===== src/rtl/axi_port_arbiter.sv =====
// Two-master round-robin arbiter onto one AXI peripheral port, with a busy watchdog that turns a hung slave into a fault.
// Latency: zero cycles in IDLE (request passes straight through). Backpressure: rN_wait holds a requester while the port is busy or owned by the other master.
module axi_port_arbiter #(
    parameter int AXI_ADDR_WIDTH = 32,
    parameter int TIMEOUT_CYCLES = 255
) (
    input  logic                      clk,
    input  logic                      rst_n,
    input  logic                      r0_rd_en,
    input  logic                      r0_wr_en,
    input  logic [AXI_ADDR_WIDTH-1:0] r0_addr,
    input  logic [31:0]               r0_wr_data,
    input  logic [3:0]                r0_wr_strobe,
    output logic [31:0]               r0_rd_data,
    output logic                      r0_wait,
    output logic                      r0_err,
    input  logic                      r1_rd_en,
    input  logic                      r1_wr_en,
    input  logic [AXI_ADDR_WIDTH-1:0] r1_addr,
    input  logic [31:0]               r1_wr_data,
    input  logic [3:0]                r1_wr_strobe,
    output logic [31:0]               r1_rd_data,
    output logic                      r1_wait,
    output logic                      r1_err,
    output logic                      axi_rd_en,
    output logic                      axi_wr_en,
    output logic [AXI_ADDR_WIDTH-1:0] axi_addr,
    output logic [31:0]               axi_wr_data,
    output logic [3:0]                axi_wr_strobe,
    input  logic [31:0]               axi_rd_data,
    input  logic                      axi_busy,
    input  logic                      axi_access_fault
);

    localparam int CW = $clog2(TIMEOUT_CYCLES + 1);
    localparam logic [CW-1:0] TMO_MAX = CW'(TIMEOUT_CYCLES);
    localparam logic [CW-1:0] TMO_ONE = CW'(1);

    typedef enum logic {
        IDLE = 1'b0,
        BUSY = 1'b1
    } state_t;

    state_t          state_q, state_d;
    logic            gnt_q, gnt_d;
    logic            last_grant_q, last_grant_d;
    logic [CW-1:0]   tmo_cnt_q, tmo_cnt_d;

    logic [1:0]      req;
    logic [1:0]      ill;
    logic [1:0]      vld;
    logic            g;
    logic            drive;
    logic            complete;
    logic            tmo_hit;
    logic            out_en;
    logic [1:0]      wait_v;
    logic [1:0]      err_v;

    assign req = {r1_rd_en | r1_wr_en, r0_rd_en | r0_wr_en};
    assign ill = {r1_rd_en & r1_wr_en, r0_rd_en & r0_wr_en};
    assign vld = req & ~ill;

    always_comb begin
        state_d      = state_q;
        gnt_d        = gnt_q;
        last_grant_d = last_grant_q;
        tmo_cnt_d    = tmo_cnt_q;
        g            = gnt_q;
        drive        = 1'b0;
        complete     = 1'b0;
        tmo_hit      = 1'b0;
        wait_v       = 2'b00;
        err_v        = 2'b00;

        if (state_q == IDLE) begin
            if (vld[0] | vld[1]) begin
                // On a tie the requester not served last wins.
                g     = (vld[0] & vld[1]) ? ~last_grant_q : vld[1];
                drive = 1'b1;
                if (axi_busy) begin
                    state_d   = BUSY;
                    gnt_d     = g;
                    tmo_cnt_d = TMO_ONE;
                end else begin
                    complete     = 1'b1;
                    last_grant_d = g;
                end
            end
        end else begin
            if (!req[gnt_q]) begin
                state_d   = IDLE;
                tmo_cnt_d = '0;
            end else if (!axi_busy) begin
                drive        = 1'b1;
                complete     = 1'b1;
                last_grant_d = gnt_q;
                state_d      = IDLE;
                tmo_cnt_d    = '0;
            end else if (tmo_cnt_q != TMO_MAX) begin
                drive     = 1'b1;
                tmo_cnt_d = tmo_cnt_q + TMO_ONE;
            end else begin
                tmo_hit      = 1'b1;
                last_grant_d = gnt_q;
                state_d      = IDLE;
                tmo_cnt_d    = '0;
            end
        end

        for (int n = 0; n < 2; n++) begin
            if ((drive | tmo_hit) && (g == 1'(n))) begin
                wait_v[n] = drive & ~complete;
                err_v[n]  = complete ? axi_access_fault : tmo_hit;
            end else begin
                wait_v[n] = vld[n];
                err_v[n]  = ill[n];
            end
        end
    end

    always_ff @(posedge clk) begin
        if (!rst_n) begin
            state_q      <= IDLE;
            gnt_q        <= 1'b0;
            last_grant_q <= 1'b1;
            tmo_cnt_q    <= '0;
        end else begin
            state_q      <= state_d;
            gnt_q        <= gnt_d;
            last_grant_q <= last_grant_d;
            tmo_cnt_q    <= tmo_cnt_d;
        end
    end

    // Every output is squashed while reset is asserted, independent of state.
    assign out_en        = rst_n & drive;
    assign axi_rd_en     = out_en & (g ? r1_rd_en : r0_rd_en);
    assign axi_wr_en     = out_en & (g ? r1_wr_en : r0_wr_en);
    assign axi_addr      = out_en ? (g ? r1_addr : r0_addr) : '0;
    assign axi_wr_data   = out_en ? (g ? r1_wr_data : r0_wr_data) : '0;
    assign axi_wr_strobe = out_en ? (g ? r1_wr_strobe : r0_wr_strobe) : '0;

    assign r0_rd_data = (rst_n & complete & ~g) ? axi_rd_data : '0;
    assign r1_rd_data = (rst_n & complete & g) ? axi_rd_data : '0;
    assign r0_wait    = rst_n & wait_v[0];
    assign r1_wait    = rst_n & wait_v[1];
    assign r0_err     = rst_n & err_v[0];
    assign r1_err     = rst_n & err_v[1];

endmodule


===== config.mk =====
export PLATFORM = ihp-sg13g2
export DESIGN_NAME = axi_port_arbiter
export DESIGN_NICKNAME = d
export VERILOG_FILES = /design/src/rtl/axi_port_arbiter.sv
export SDC_FILE = /design/constraint.sdc
export NUM_CORES = 1
export LEC_CHECK = 0
export BUFFER_PORTS_ARGS = -buffer_cell sg13g2_buf_2
export CORE_AREA = 20 20 133 136
export CTS_CLUSTER_DIAMETER = 50
export DETAILED_ROUTE_END_ITERATION = 12
export DIE_AREA = 0 0 153 156
export PLACE_DENSITY_LB_ADDON = 0.1
export SETUP_SLACK_MARGIN = 0.15
export SLEW_MARGIN = 20
export SYNTH_ARGS = -nofsm -noshare
export SYNTH_HDL_FRONTEND = slang
export SYNTH_SLANG_ARGS = --single-unit

===== constraint.sdc =====
create_clock -name clk -period 2 [get_ports clk]
set_input_delay 0.4 -clock clk [delete_from_list [all_inputs] [get_ports clk]]
set_output_delay 0.4 -clock clk [all_outputs]
set_load 0.05 [all_outputs]

==> results list, run 1 <==
* CP arrival: 2.34 ns
* Overall die width: 153 um
* CTS clk-pin slew, worst paths: 0.05 ns
- N_taps: 0
* Run status: complete, but fails checks
* Flip-flop and latch area: 538.9 um2
- Setup repair after global routing could not meet its margin everywhere.
* IO buf count: 313
- The worst setup path is captured at a flip-flop.
- The total overflow left after global routing is 0.
* Combined area of the multi-input logic cells: 4048 um2
- Cell-by-cell trace of the critical path: buf_16 -> xor2_1 -> a221oi_1 -> buf_2 -> buf_2 -> buf_2 -> buf_1 -> buf_1 -> buf_1 -> buf_1 -> buf_1 -> buf_1 -> buf_1 -> buf_1 -> buf_1 -> buf_1 -> buf_1 -> buf_1 -> buf_1 -> nand3b_1 -> mux2_1
* Rel. slew slack: 85.17%
* Via count of the first global-routing pass: 4742
* Total count of max-transition violations in the final report: 0
- On the critical path, the stage with the largest delay is an instance of sg13g2_a221oi_1.
- By startpoint and endpoint, the worst setup path is classified as input pin to flip-flop.
* Simple-gate portion of the synthesized area: 51.77%
- At the later pin of the worst-skew pair, clock insertion delay measures 0.18 ns.
* Pins over their fanout limit: 0
- Summing the areas of all xor and xnor instances in the mapped netlist gives 0.9513% of the synthesized area.
- Worst clock skew: 0.008970 ns
* Area fraction in compound gates after synthesis: 20.53%
- For this design the top-level I/O count stands at 314.
- A synthesized cell averages 9.597 um2.
- By instance count, the cell type seen most on the critical path is sg13g2_buf_1.
* Tot GR Track Use: 14.56%
* Kind of cell adding the most delay to the critical path: buffers and inverters
- Non-Filler Instances: 887
- Cell types with the largest area share after synthesis: sg13g2_nand2_1 29%, sg13g2_a21oi_1 17%, sg13g2_dfrbpq_1 12%
- At the worst endpoint, the required time is 2.06 ns.
* Maximum buffer depth of the clock tree: 2
* Fill cell total of the finished layout: 126
- In the routed layout, each cell is associated on average with a via count of 6.812.
- CTS buffer count: 3
* Die Y-Extent: 156 um
- Synthesis inferred 11 register bits.
* Commonest cells post-synth: 182 x sg13g2_nand2_1, 86 x sg13g2_a21oi_1, 44 x sg13g2_nor2_1
- Critical path peak fanout: 6
- Setup violations remaining at the end of the flow were counted as 139.
- In this run the standard cell core region covers 12370 um2.
- Subtracting the final worst setup slack from the clock period gives 2.289 ns.
* Number of antenna violations at the first check in global routing: 0
- Largest family of logic cells by synthesized area: simple AND/OR/NAND/NOR gates
- CTS tree: built
* Wire length of the first global-routing pass: 38.30 mm
- The min-delay analysis places its worst path in the category flip-flop to flip-flop.
- After detailed routing, the average wire length per cell comes to 41.78 um.
* Leak pwr: 263.2 nW
- The die covers 23870 um2.
- Fin nets: 1064
- Transition time of the tightest slew-check pin: 0.3719 ns
* Antenna cells: 0
* Count of different cell masters after synthesis: 28
* Post-synthesis sequential area ratio: 11.77%
- For this run, the number of Yosys warnings is 1.
- Entering global routing, the biggest net connects 9 pins.
* Post-placement cell count: 823
- Fmax: 436.9 MHz
- After layout, the design draws a total of 2.240 mW.
- Worst Setup Slack post-DPL: -0.03292 ns
- Worst vdd rail ir drop: 2.971 mV
- Half-perimeter wire length after placement: 18.79 mm
- The number of failing hold endpoints at the final stage is 0.
- Via Count: 6042
- CTS built an H-tree with a depth of 1.
- In the post-synthesis netlist, the cell with the most instances is sg13g2_nand2_1.
- The routed design has 37.06 mm of wire.
* Cell accounting for the most synthesized area: sg13g2_nand2_1
- The initial utilization of the core area, before any placement, comes to 37.02%.
* Placer Congestion: 0.6538
- Max-cap violations in this run came to 0.
- Initial DRC Count: 895
* Min setup slack post-route: -0.2886 ns
- Share of synthesized area spent on multiplexers: 1.982%
- Area share of the largest cell type after synthesis: 28.86%
- Among all flip-flop cells after synthesis, the most frequent one is sg13g2_dfrbpq_1.
* CP Launch Type: input pin
- After technology mapping, the gate count stands at 477.
* Post-synthesis to final-layout area growth: 162.4%
* Clock Sink Count: 11
* Buffers plus inverters on the worst setup path: 17
- In the final layout, the share of cells above drive strength 1 is 62.01%.
- Post-route clock period utilization: 114.4%
* Number of nets with antenna violations after routing: 0
- In the routed design, unresolved DRC markers number 0.
- Delay of the slowest cell on the worst path: 0.22 ns
- Power density relative to cell area: 186.5 nW/um2
- Syn Std Cell Area: 4578 um2
* Failing checks: negative setup slack
* Drt first pass iters: 5
- After floorplanning, the core was divided into 29 placement rows.
* Reg2reg setup slack: -0.11 ns
- In this run the clock root is driven by a sg13g2_buf_4.
[where the power goes]
group / switching (mW) / internal, mW
Sequential: 0.00871 / 0.304
Combinational: 0.941 / 0.869
Clock: 0.0598 / 0.0570
[path summary, 6_finish.rpt]
check,startpoint,end,cells past startpoint
setup / recovery,r0_rd_en,last_grant_q,21
hold / removal,tmo_cnt_q[7],tmo_cnt_q[7],2
hold reg to reg,tmo_cnt_q[7],tmo_cnt_q[7],2
setup reg to reg,last_grant_q,last_grant_q,19
[final cells by class]
type / instances / area share, %
Inverter: 10 / 0.4532
Timing Repair Buffer: 445 / 60.29
Clock buffer: 3 / 0.3625
Clock inverter: 1 / 0.04532
Tie cell: 11 / 0.6647
Sequential cell: 11 / 4.486
Multi-Input combinational cell: 406 / 33.70
[layer usage]
metal   global-route usage, %  routed length, um  up-vias
Metal1                      -                  -     2348
Metal2                  38.99              16450     2911
Metal3                  20.52              14190      756
Metal4                  1.442               6371       27
Metal5                      0                 48        -
[flip-flops by register name, indices dropped and copies added (netlist names)]
| signal | flops |
|---|---|
| tmo_cnt_q | 8 |
| gnt_q | 1 |
| state_q | 1 |
| last_grant_q | 1 |
[tightest hold or removal path: stages (launching register included)]
cell	delay, ns
sg13g2_dfrbpq_1	0.21
sg13g2_nand2_1	0.05
sg13g2_a21oi_1	0.07
[placed cells by master, fill, tap and decap left out, types with 3 or more instances in the layout]
master and instances:
sg13g2_and3_1 3, sg13g2_nand2b_1 4, sg13g2_and2_1 8, sg13g2_buf_1 59
sg13g2_nor2_1 10, sg13g2_buf_8 168, sg13g2_a22oi_1 3, sg13g2_mux2_1 5
sg13g2_nand3_1 3, sg13g2_nand2_1 160, sg13g2_tiehi 11, sg13g2_inv_1 11
sg13g2_buf_16 23, sg13g2_buf_2 188, sg13g2_or2_1 4, sg13g2_o21ai_1 8
sg13g2_nor2_2 65, sg13g2_buf_4 10, sg13g2_a21oi_2 71, sg13g2_nand4_1 6
sg13g2_a21oi_1 15, sg13g2_nand2_2 22, sg13g2_dfrbpq_1 11, sg13g2_nor3_1 7
[cells by family after synthesis]
kind of cell | Yosys count
and+or+nand+nor | 297
AOI/OAI and AO/OA | 101
buffers and inverters | 59
DFF | 11
muxes | 5
xor gates and xnor gates | 3
other | 1
[through the flow]
step	hold WS [ns]	setup TNS, ns	util (%)	area [um2]
final	0.3637	-17.58	97.14	12010
after global routing	0.3724	-20.54	97.14	12010
after CTS	0.3280	0	83.26	10290
after detailed placement	0.3005	-0.4209	66.94	8277
after global placement	0.2865	0	66.94	8277
after floorplan	0.2752	0	-	5343
[repair_timing]
item,CTS,global route
setup buffers,32,28
gates resized for setup,247,169
hold buffers,0,0
pin swaps,12,20
setup endpoints to repair,136,141
(Power assumes the default switching activity.)
==> run 2, diff against run 1 <==
--- a/config.mk
+++ b/config.mk
@@ -6,10 +6,10 @@
 export NUM_CORES = 1
 export LEC_CHECK = 0
 export BUFFER_PORTS_ARGS = -buffer_cell sg13g2_buf_2
-export CORE_AREA = 20 20 133 136
+export CORE_AREA = 20 20 136 139
 export CTS_CLUSTER_DIAMETER = 50
 export DETAILED_ROUTE_END_ITERATION = 12
-export DIE_AREA = 0 0 153 156
+export DIE_AREA = 0 0 156 159
 export PLACE_DENSITY_LB_ADDON = 0.1
 export SETUP_SLACK_MARGIN = 0.15
 export SLEW_MARGIN = 20
==> constraint.sdc (replaced) <==
create_clock -name clk -period 2.1 [get_ports clk]
set_input_delay 0.42 -clock clk [delete_from_list [all_inputs] [get_ports clk]]
set_output_delay 0.42 -clock clk [all_outputs]
set_load 0.05 [all_outputs]
==> results list, run 2 (synthesis gave the netlist of run 1 again) <==
- After detailed placement, the total cell area comes to 8101 um2.
- Measured against its own limit, the worst slew margin works out to 91.89%.
- Global routing consumed, over all layers together, 13.69% of the routing resources.
- Leak pwr: 303.3 nW
- For the worst flop-to-flop path, the logic depth is 19.
* Antenna cells: 0
- In this run the standard cell core region covers 13120 um2.
- Min setup slack post-route: 0.03625 ns
- Initial DRC Count: 598
* Gr ovfl total: 0
- Setup repair after global routing could not meet its margin everywhere.
- Worst hold path stage count: 2
- Post-DR vias/cell: 6.387
- At the end of routability-driven placement, the weighted congestion stood at 0.6523.
* Power density relative to cell area: 172.0 nW/um2
* Largest register by flop count: tmo_cnt_q
* Worst clock skew: 0.01094 ns
* Wirelength, routed: 31.43 mm
- After floorplanning, the core was divided into 30 placement rows.
- CTS saw 11 sinks.
- STA classifies the critical path startpoint as an input pin.
- In the final design database the tool counted 1053 nets.
- The count of buffers added on input and output ports is 313.
- Transition time of the tightest slew-check pin: 0.2033 ns
- The floorplan step defined a die boundary enclosing 24800 um2.
* Pins over their fanout limit: 0
* CTS buffer count: 3
- The count of nets left with antenna violations once routing finished came out at 0.
- Leaving out fill and tap cells, the most frequent cells in the layout are 183 x sg13g2_buf_2, 153 x sg13g2_buf_8, 147 x sg13g2_nand2_1.
- Entering global routing, the biggest net connects 9 pins.
- The min-delay analysis places its worst path in the category flip-flop to flip-flop.
* CTS tree: built
* Total power consumption of the routed design: 1.988 mW
- The initial utilization of the core area, before any placement, comes to 34.90%.
- From left edge to right edge, the die measures 156 um.
- Critical Path End Type: primary output
- The floorplan step set the die height to 159 um.
- By startpoint and endpoint, the worst setup path is classified as input pin to primary output.
- CP arrival: 1.64 ns
- Non-Filler Instances: 876
- Run status: completed
- Boundary Pins: 314
- CP required: 1.68 ns
* Via count of the first global-routing pass: 4539
- Detailed-route DRC error count: 0
- The root buffer cell chosen for the clock tree is sg13g2_buf_4.
- The number of antenna violations at the first check in global routing was 0.
- Fmax: 484.6 MHz
- Setup violation total in the final timing report: 0
- Half-perimeter wire length after placement: 19.59 mm
- CTS clk-pin slew, worst paths: 0.05 ns
* Total count of max-transition violations in the final report: 0
- Leading cell type in the layout, fill and taps excluded: sg13g2_buf_2
* Drt first pass iters: 5
- Wire length of the first global-routing pass: 37.36 mm
* Post-placement cell count: 818
- Fin. Hold Viols: 0
- Via Count: 5595
* Wire per inst: 35.88 um
* Final Critical Period: 2.064 ns
- In this run the deepest clock path goes through 2 buffers.
- The final critical path takes up 98.27% of the cycle.
- In this run the number of H-tree levels came out at 1.
- Clock network latency to the later pin of the worst-skew pair: 0.18 ns
- Fraction of layout instances using a drive strength above 1: 63.36%
- Worst vdd rail ir drop: 4.285 mV
- OpenSTA, run right after detailed placement, puts the worst setup slack at -0.01054 ns.
- For this floorplan the total number of well-tap instances is 0.
* # Max-Cap Violations: 0
- Post-Layout Inst Area: 11560 um2
- Post-synthesis to final-layout area growth: 152.6%
- Critical path peak fanout: 7
- Flip-flop count of the largest register, all copies and words added: 8
-- run 2: timing repair --
| item | in CTS | in global routing |
|---|---|---|
| setup endpoints to repair | 132 | 146 |
| setup buffers | 21 | 33 |
| pin swaps | 34 | 51 |
| hold buffers | 0 | 0 |
| resized for setup | 299 | 133 |
-- run 2: path summary, 6_finish.rpt --
path                              startpoint        endpoint  slack [ns]
worst min register to register  tmo_cnt_q[6]    tmo_cnt_q[6]        0.32
worst max register to register  tmo_cnt_q[3]    tmo_cnt_q[7]        0.22
worst max-delay path                r0_rd_en  r0_rd_data[13]        0.04
worst min-delay path            tmo_cnt_q[6]    tmo_cnt_q[6]        0.32
-- run 2: report_power, final --
part	switching [mW]	internal (mW)	total [mW]
Clock	0.0547	0.0542	0.109
Sequential	0.00654	0.290	0.296
Combinational	0.830	0.753	1.58
-- run 2: through the flow --
stage               utilization (%)  hold WS [ns]   TNS, ns
floorplan                         -        0.2752         0
global placement              61.76        0.2920         0
detailed placement            61.76        0.2949  -0.01242
CTS                           77.93        0.3091         0
global route                  88.13        0.3339   -0.2426
finish                        88.13        0.3218         0
-- run 2: critical path, stage by stage --
cell and delay [ns]:
sg13g2_buf_16 0.06, sg13g2_xnor2_1 0.13, sg13g2_a21o_2 0.20, sg13g2_a21oi_2 0.13, sg13g2_nand4_1 0.21, sg13g2_buf_4 0.18
sg13g2_buf_4 0.11, sg13g2_nor2_2 0.09, sg13g2_buf_8 0.12
-- run 2: area by class of cell --
| cell class | count | area, um2 |
|---|---|---|
| clock inverter | 1 | 5.443 |
| fill | 315 | 1557 |
| timing repair buffer | 434 | 6719 |
| tie | 11 | 79.83 |
| inverter | 10 | 54.43 |
| clock buffer | 3 | 43.55 |
| multi-input combinational | 406 | 4121 |
| sequential | 11 | 538.9 |
-- run 2: metal layers --
layer	up-vias	routed length [um]	GRT usage, %
Metal1	2322	-	-
Metal2	2722	15880	37.85
Metal3	538	11420	18.29
Metal4	13	3977	0.8134
Metal5	-	151	0
==> run 3, diff against run 2 <==
--- a/config.mk
+++ b/config.mk
@@ -6,10 +6,12 @@
 export NUM_CORES = 1
 export LEC_CHECK = 0
 export BUFFER_PORTS_ARGS = -buffer_cell sg13g2_buf_2
-export CORE_AREA = 20 20 136 139
+export CELL_PAD_IN_SITES_DETAIL_PLACEMENT = 1
+export CELL_PAD_IN_SITES_GLOBAL_PLACEMENT = 2
+export CORE_AREA = 20 20 196 199
 export CTS_CLUSTER_DIAMETER = 50
 export DETAILED_ROUTE_END_ITERATION = 12
-export DIE_AREA = 0 0 156 159
+export DIE_AREA = 0 0 216 219
 export PLACE_DENSITY_LB_ADDON = 0.1
 export SETUP_SLACK_MARGIN = 0.15
 export SLEW_MARGIN = 20
==> results list, run 3 (synthesis gave the netlist of run 1 again) <==
- The count of final max-slew check failures is 0.
- CTS built an H-tree with a depth of 1.
- The die is 219 um tall.
- Area of the die: 47300 um2
- Pins over their fanout limit: 0
- The finished layout holds 849 standard cells, fillers aside.
- Dividing total power by cell area gives a power density of 175.5 nW/um2.
* Combined area of the multi-input logic cells: 4128 um2
- The number of failing hold endpoints at the final stage was 0.
* Post-route setup TNS: 0 ns
- Transition time of the tightest slew-check pin: 0.3727 ns
- Run status: completed
- Switching part of the total: 41.80%
* Final Critical Period: 1.949 ns
- For the worst setup path, the data required time is 1.68 ns.
- Detailed placement ended at an HPWL of 23.16 mm.
- Post-placement cell count: 824
- Flip-flop and latch area: 538.9 um2
* Gr ovfl total: 0
- Boundary Pins: 314
- Post-synthesis to final-layout area growth: 148.8%
- Setup slack on the critical path of the routed design comes to 0.1508 ns.
- The worst pin sits at a relative slew slack of 85.14%.
- 0 antenna diodes ended up in the layout.
- Clock tree synthesis selected as its root buffer the cell sg13g2_buf_8.
* CTS clk-pin slew, worst paths: 0.03 ns
- The register with the most flip-flops in the layout has 8 of them.
* Tot GR Track Use: 7.093%
- Worst vdd rail ir drop: 4.149 mV
- Before antenna repair, the detailed router went through 4 iterations.
* # Max-Cap Violations: 0
* Power spent charging and discharging nets: 0.8353 mW
* Class of the tightest hold or removal check: flip-flop to flip-flop
- Worst Setup Slack post-DPL: -0.06606 ns
- Overall die width: 216 um
* Wire per inst: 32.05 um
- Placer Congestion: 0.6265
- Critical path peak fanout: 7
* Via count of the first global-routing pass: 4706
* CP arrival: 1.53 ns
- Clock skew on the completed layout was measured at 0.0006761 ns.
- Number of antenna violations at the first check in global routing: 0
* Cell Int Power: 1.162 mW
- Maximum buffer depth of the clock tree: 2
- Number of core rows: 46
* Commonest cells after routing, fill and taps aside: 201 x sg13g2_buf_2, 145 x sg13g2_buf_8, 134 x sg13g2_nand2_1
- The worst setup path is launched from an input pin.
* N_taps: 0
- Post-DR vias/cell: 5.075
* Leak pwr: 1269 nW
- Clock tree synthesis found a total of 11 sinks.
* Initial DRC Count: 109
- The net count of the finished layout is 1026.
- CTS tree: built
* Fill cell total of the finished layout: 2224
- IO buf count: 313
* Initial standard-cell utilization of the core: 14.99%
* Critical Path End Type: primary output
- Counting the buffers created by CTS gives 3.
- The critical path is of the input pin to primary output type.
- Fraction of layout instances using a drive strength above 1: 65.84%
- Post-route clock period utilization: 92.82%
- Portion of total power attributed to the clock network: 8.2%
- For this run, the top clock speed supported by timing is 513.0 MHz.
- Wire length of the first global-routing pass: 37.18 mm
- Power share of the combinational group: 76.9%
- Unrepaired setup endpoints after global routing: yes
- For the worst-skew pair, the clock arrives at the later sink with an insertion delay of 0.13 ns.
- Number of nets with antenna violations after routing: 0
- Total power for the finished layout comes to 1.998 mW.
- Core Box Area: 30550 um2
- The library cell used most frequently in the layout, excluding fill and tap cells, is sg13g2_buf_2.
* Via Count: 4309
* Wirelength, routed: 27.21 mm
- Detailed-route DRC error count: 0
- Of the total power, registers draw 14.9%.
* Pin count of the biggest net entering global routing: 9
- Largest register by flop count: tmo_cnt_q
- Setup violations remaining at the end of the flow were counted as 0.
-- run 3: changes by cell type in the layout (fill, tap and decap cells not counted), sizes merged --
cell	previous run	this run
buf	437	410
-- run 3: power by group through the flow --
stage / Clock [mW] / Combinational [mW] / Sequential [mW]
after floorplan: 0 / 0.657 / 0.296
after global placement: 0 / 1.04 / 0.300
after detailed placement: 0 / 1.05 / 0.300
after CTS: 0.170 / 1.24 / 0.298
after global routing: 0.178 / 1.62 / 0.299
final: 0.163 / 1.54 / 0.298
-- run 3: per-stage QoR --
stage / instance area (um2) / utilization, % / hold slack, ns
CTS: 9720 / 31.82 / 0.3077
global route: 11390 / 37.28 / 0.3248
detailed placement: 8156 / 26.70 / 0.2996
finish: 11390 / 37.28 / 0.3048
global placement: 8156 / 26.70 / 0.2909
floorplan: 5039 / - / 0.2752
-- run 3: final timing paths --
path              depth (start not counted)            to  slack [ns]          from
setup / recovery                          9       r1_wait        0.15      r1_rd_en
setup reg to reg                          7  tmo_cnt_q[0]        0.87       state_q
hold reg to reg                           2  tmo_cnt_q[6]        0.30  tmo_cnt_q[6]
hold / removal                            2  tmo_cnt_q[6]        0.30  tmo_cnt_q[6]
-- run 3: layout make-up --
class | count | area share [%]
sequential | 11 | 4.732
timing repair buffer | 407 | 57.17
clock inverter | 1 | 0.04780
inverter | 10 | 0.4780
tie | 11 | 0.7011
multi-input combinational | 406 | 36.25
clock buffer | 3 | 0.6214
-- run 3: layer usage --
| layer | GRT usage [%] | wire length (um) | share of wire [%] | vias to the layer above |
|---|---|---|---|---|
| Metal1 | - | - | - | 2271 |
| Metal2 | 18.04 | 15060 | 55 | 2011 |
| Metal3 | 11.08 | 11820 | 43 | 27 |
| Metal4 | 0.09394 | 326 | 1.2 | 0 |
| Metal5 | 0 | 0 | 0 | - |
-- run 3: critical path: stages --
cell and delay (ns):
sg13g2_buf_8 0.07, sg13g2_xnor2_1 0.11, sg13g2_a21o_2 0.18, sg13g2_a21o_2 0.18, sg13g2_buf_1 0.07, sg13g2_buf_1 0.07
sg13g2_and3_1 0.09, sg13g2_o21ai_1 0.15, sg13g2_buf_2 0.19
-- run 3: timing repair --
action / 4_1_cts / 5_1_grt
gates resized for setup: 204 / 210
pin swaps: 30 / 105
setup buffers: 9 / 12
hold buffers: 0 / 0
setup endpoints to repair: 136 / 133
hold endpoints to repair: 0 / 0
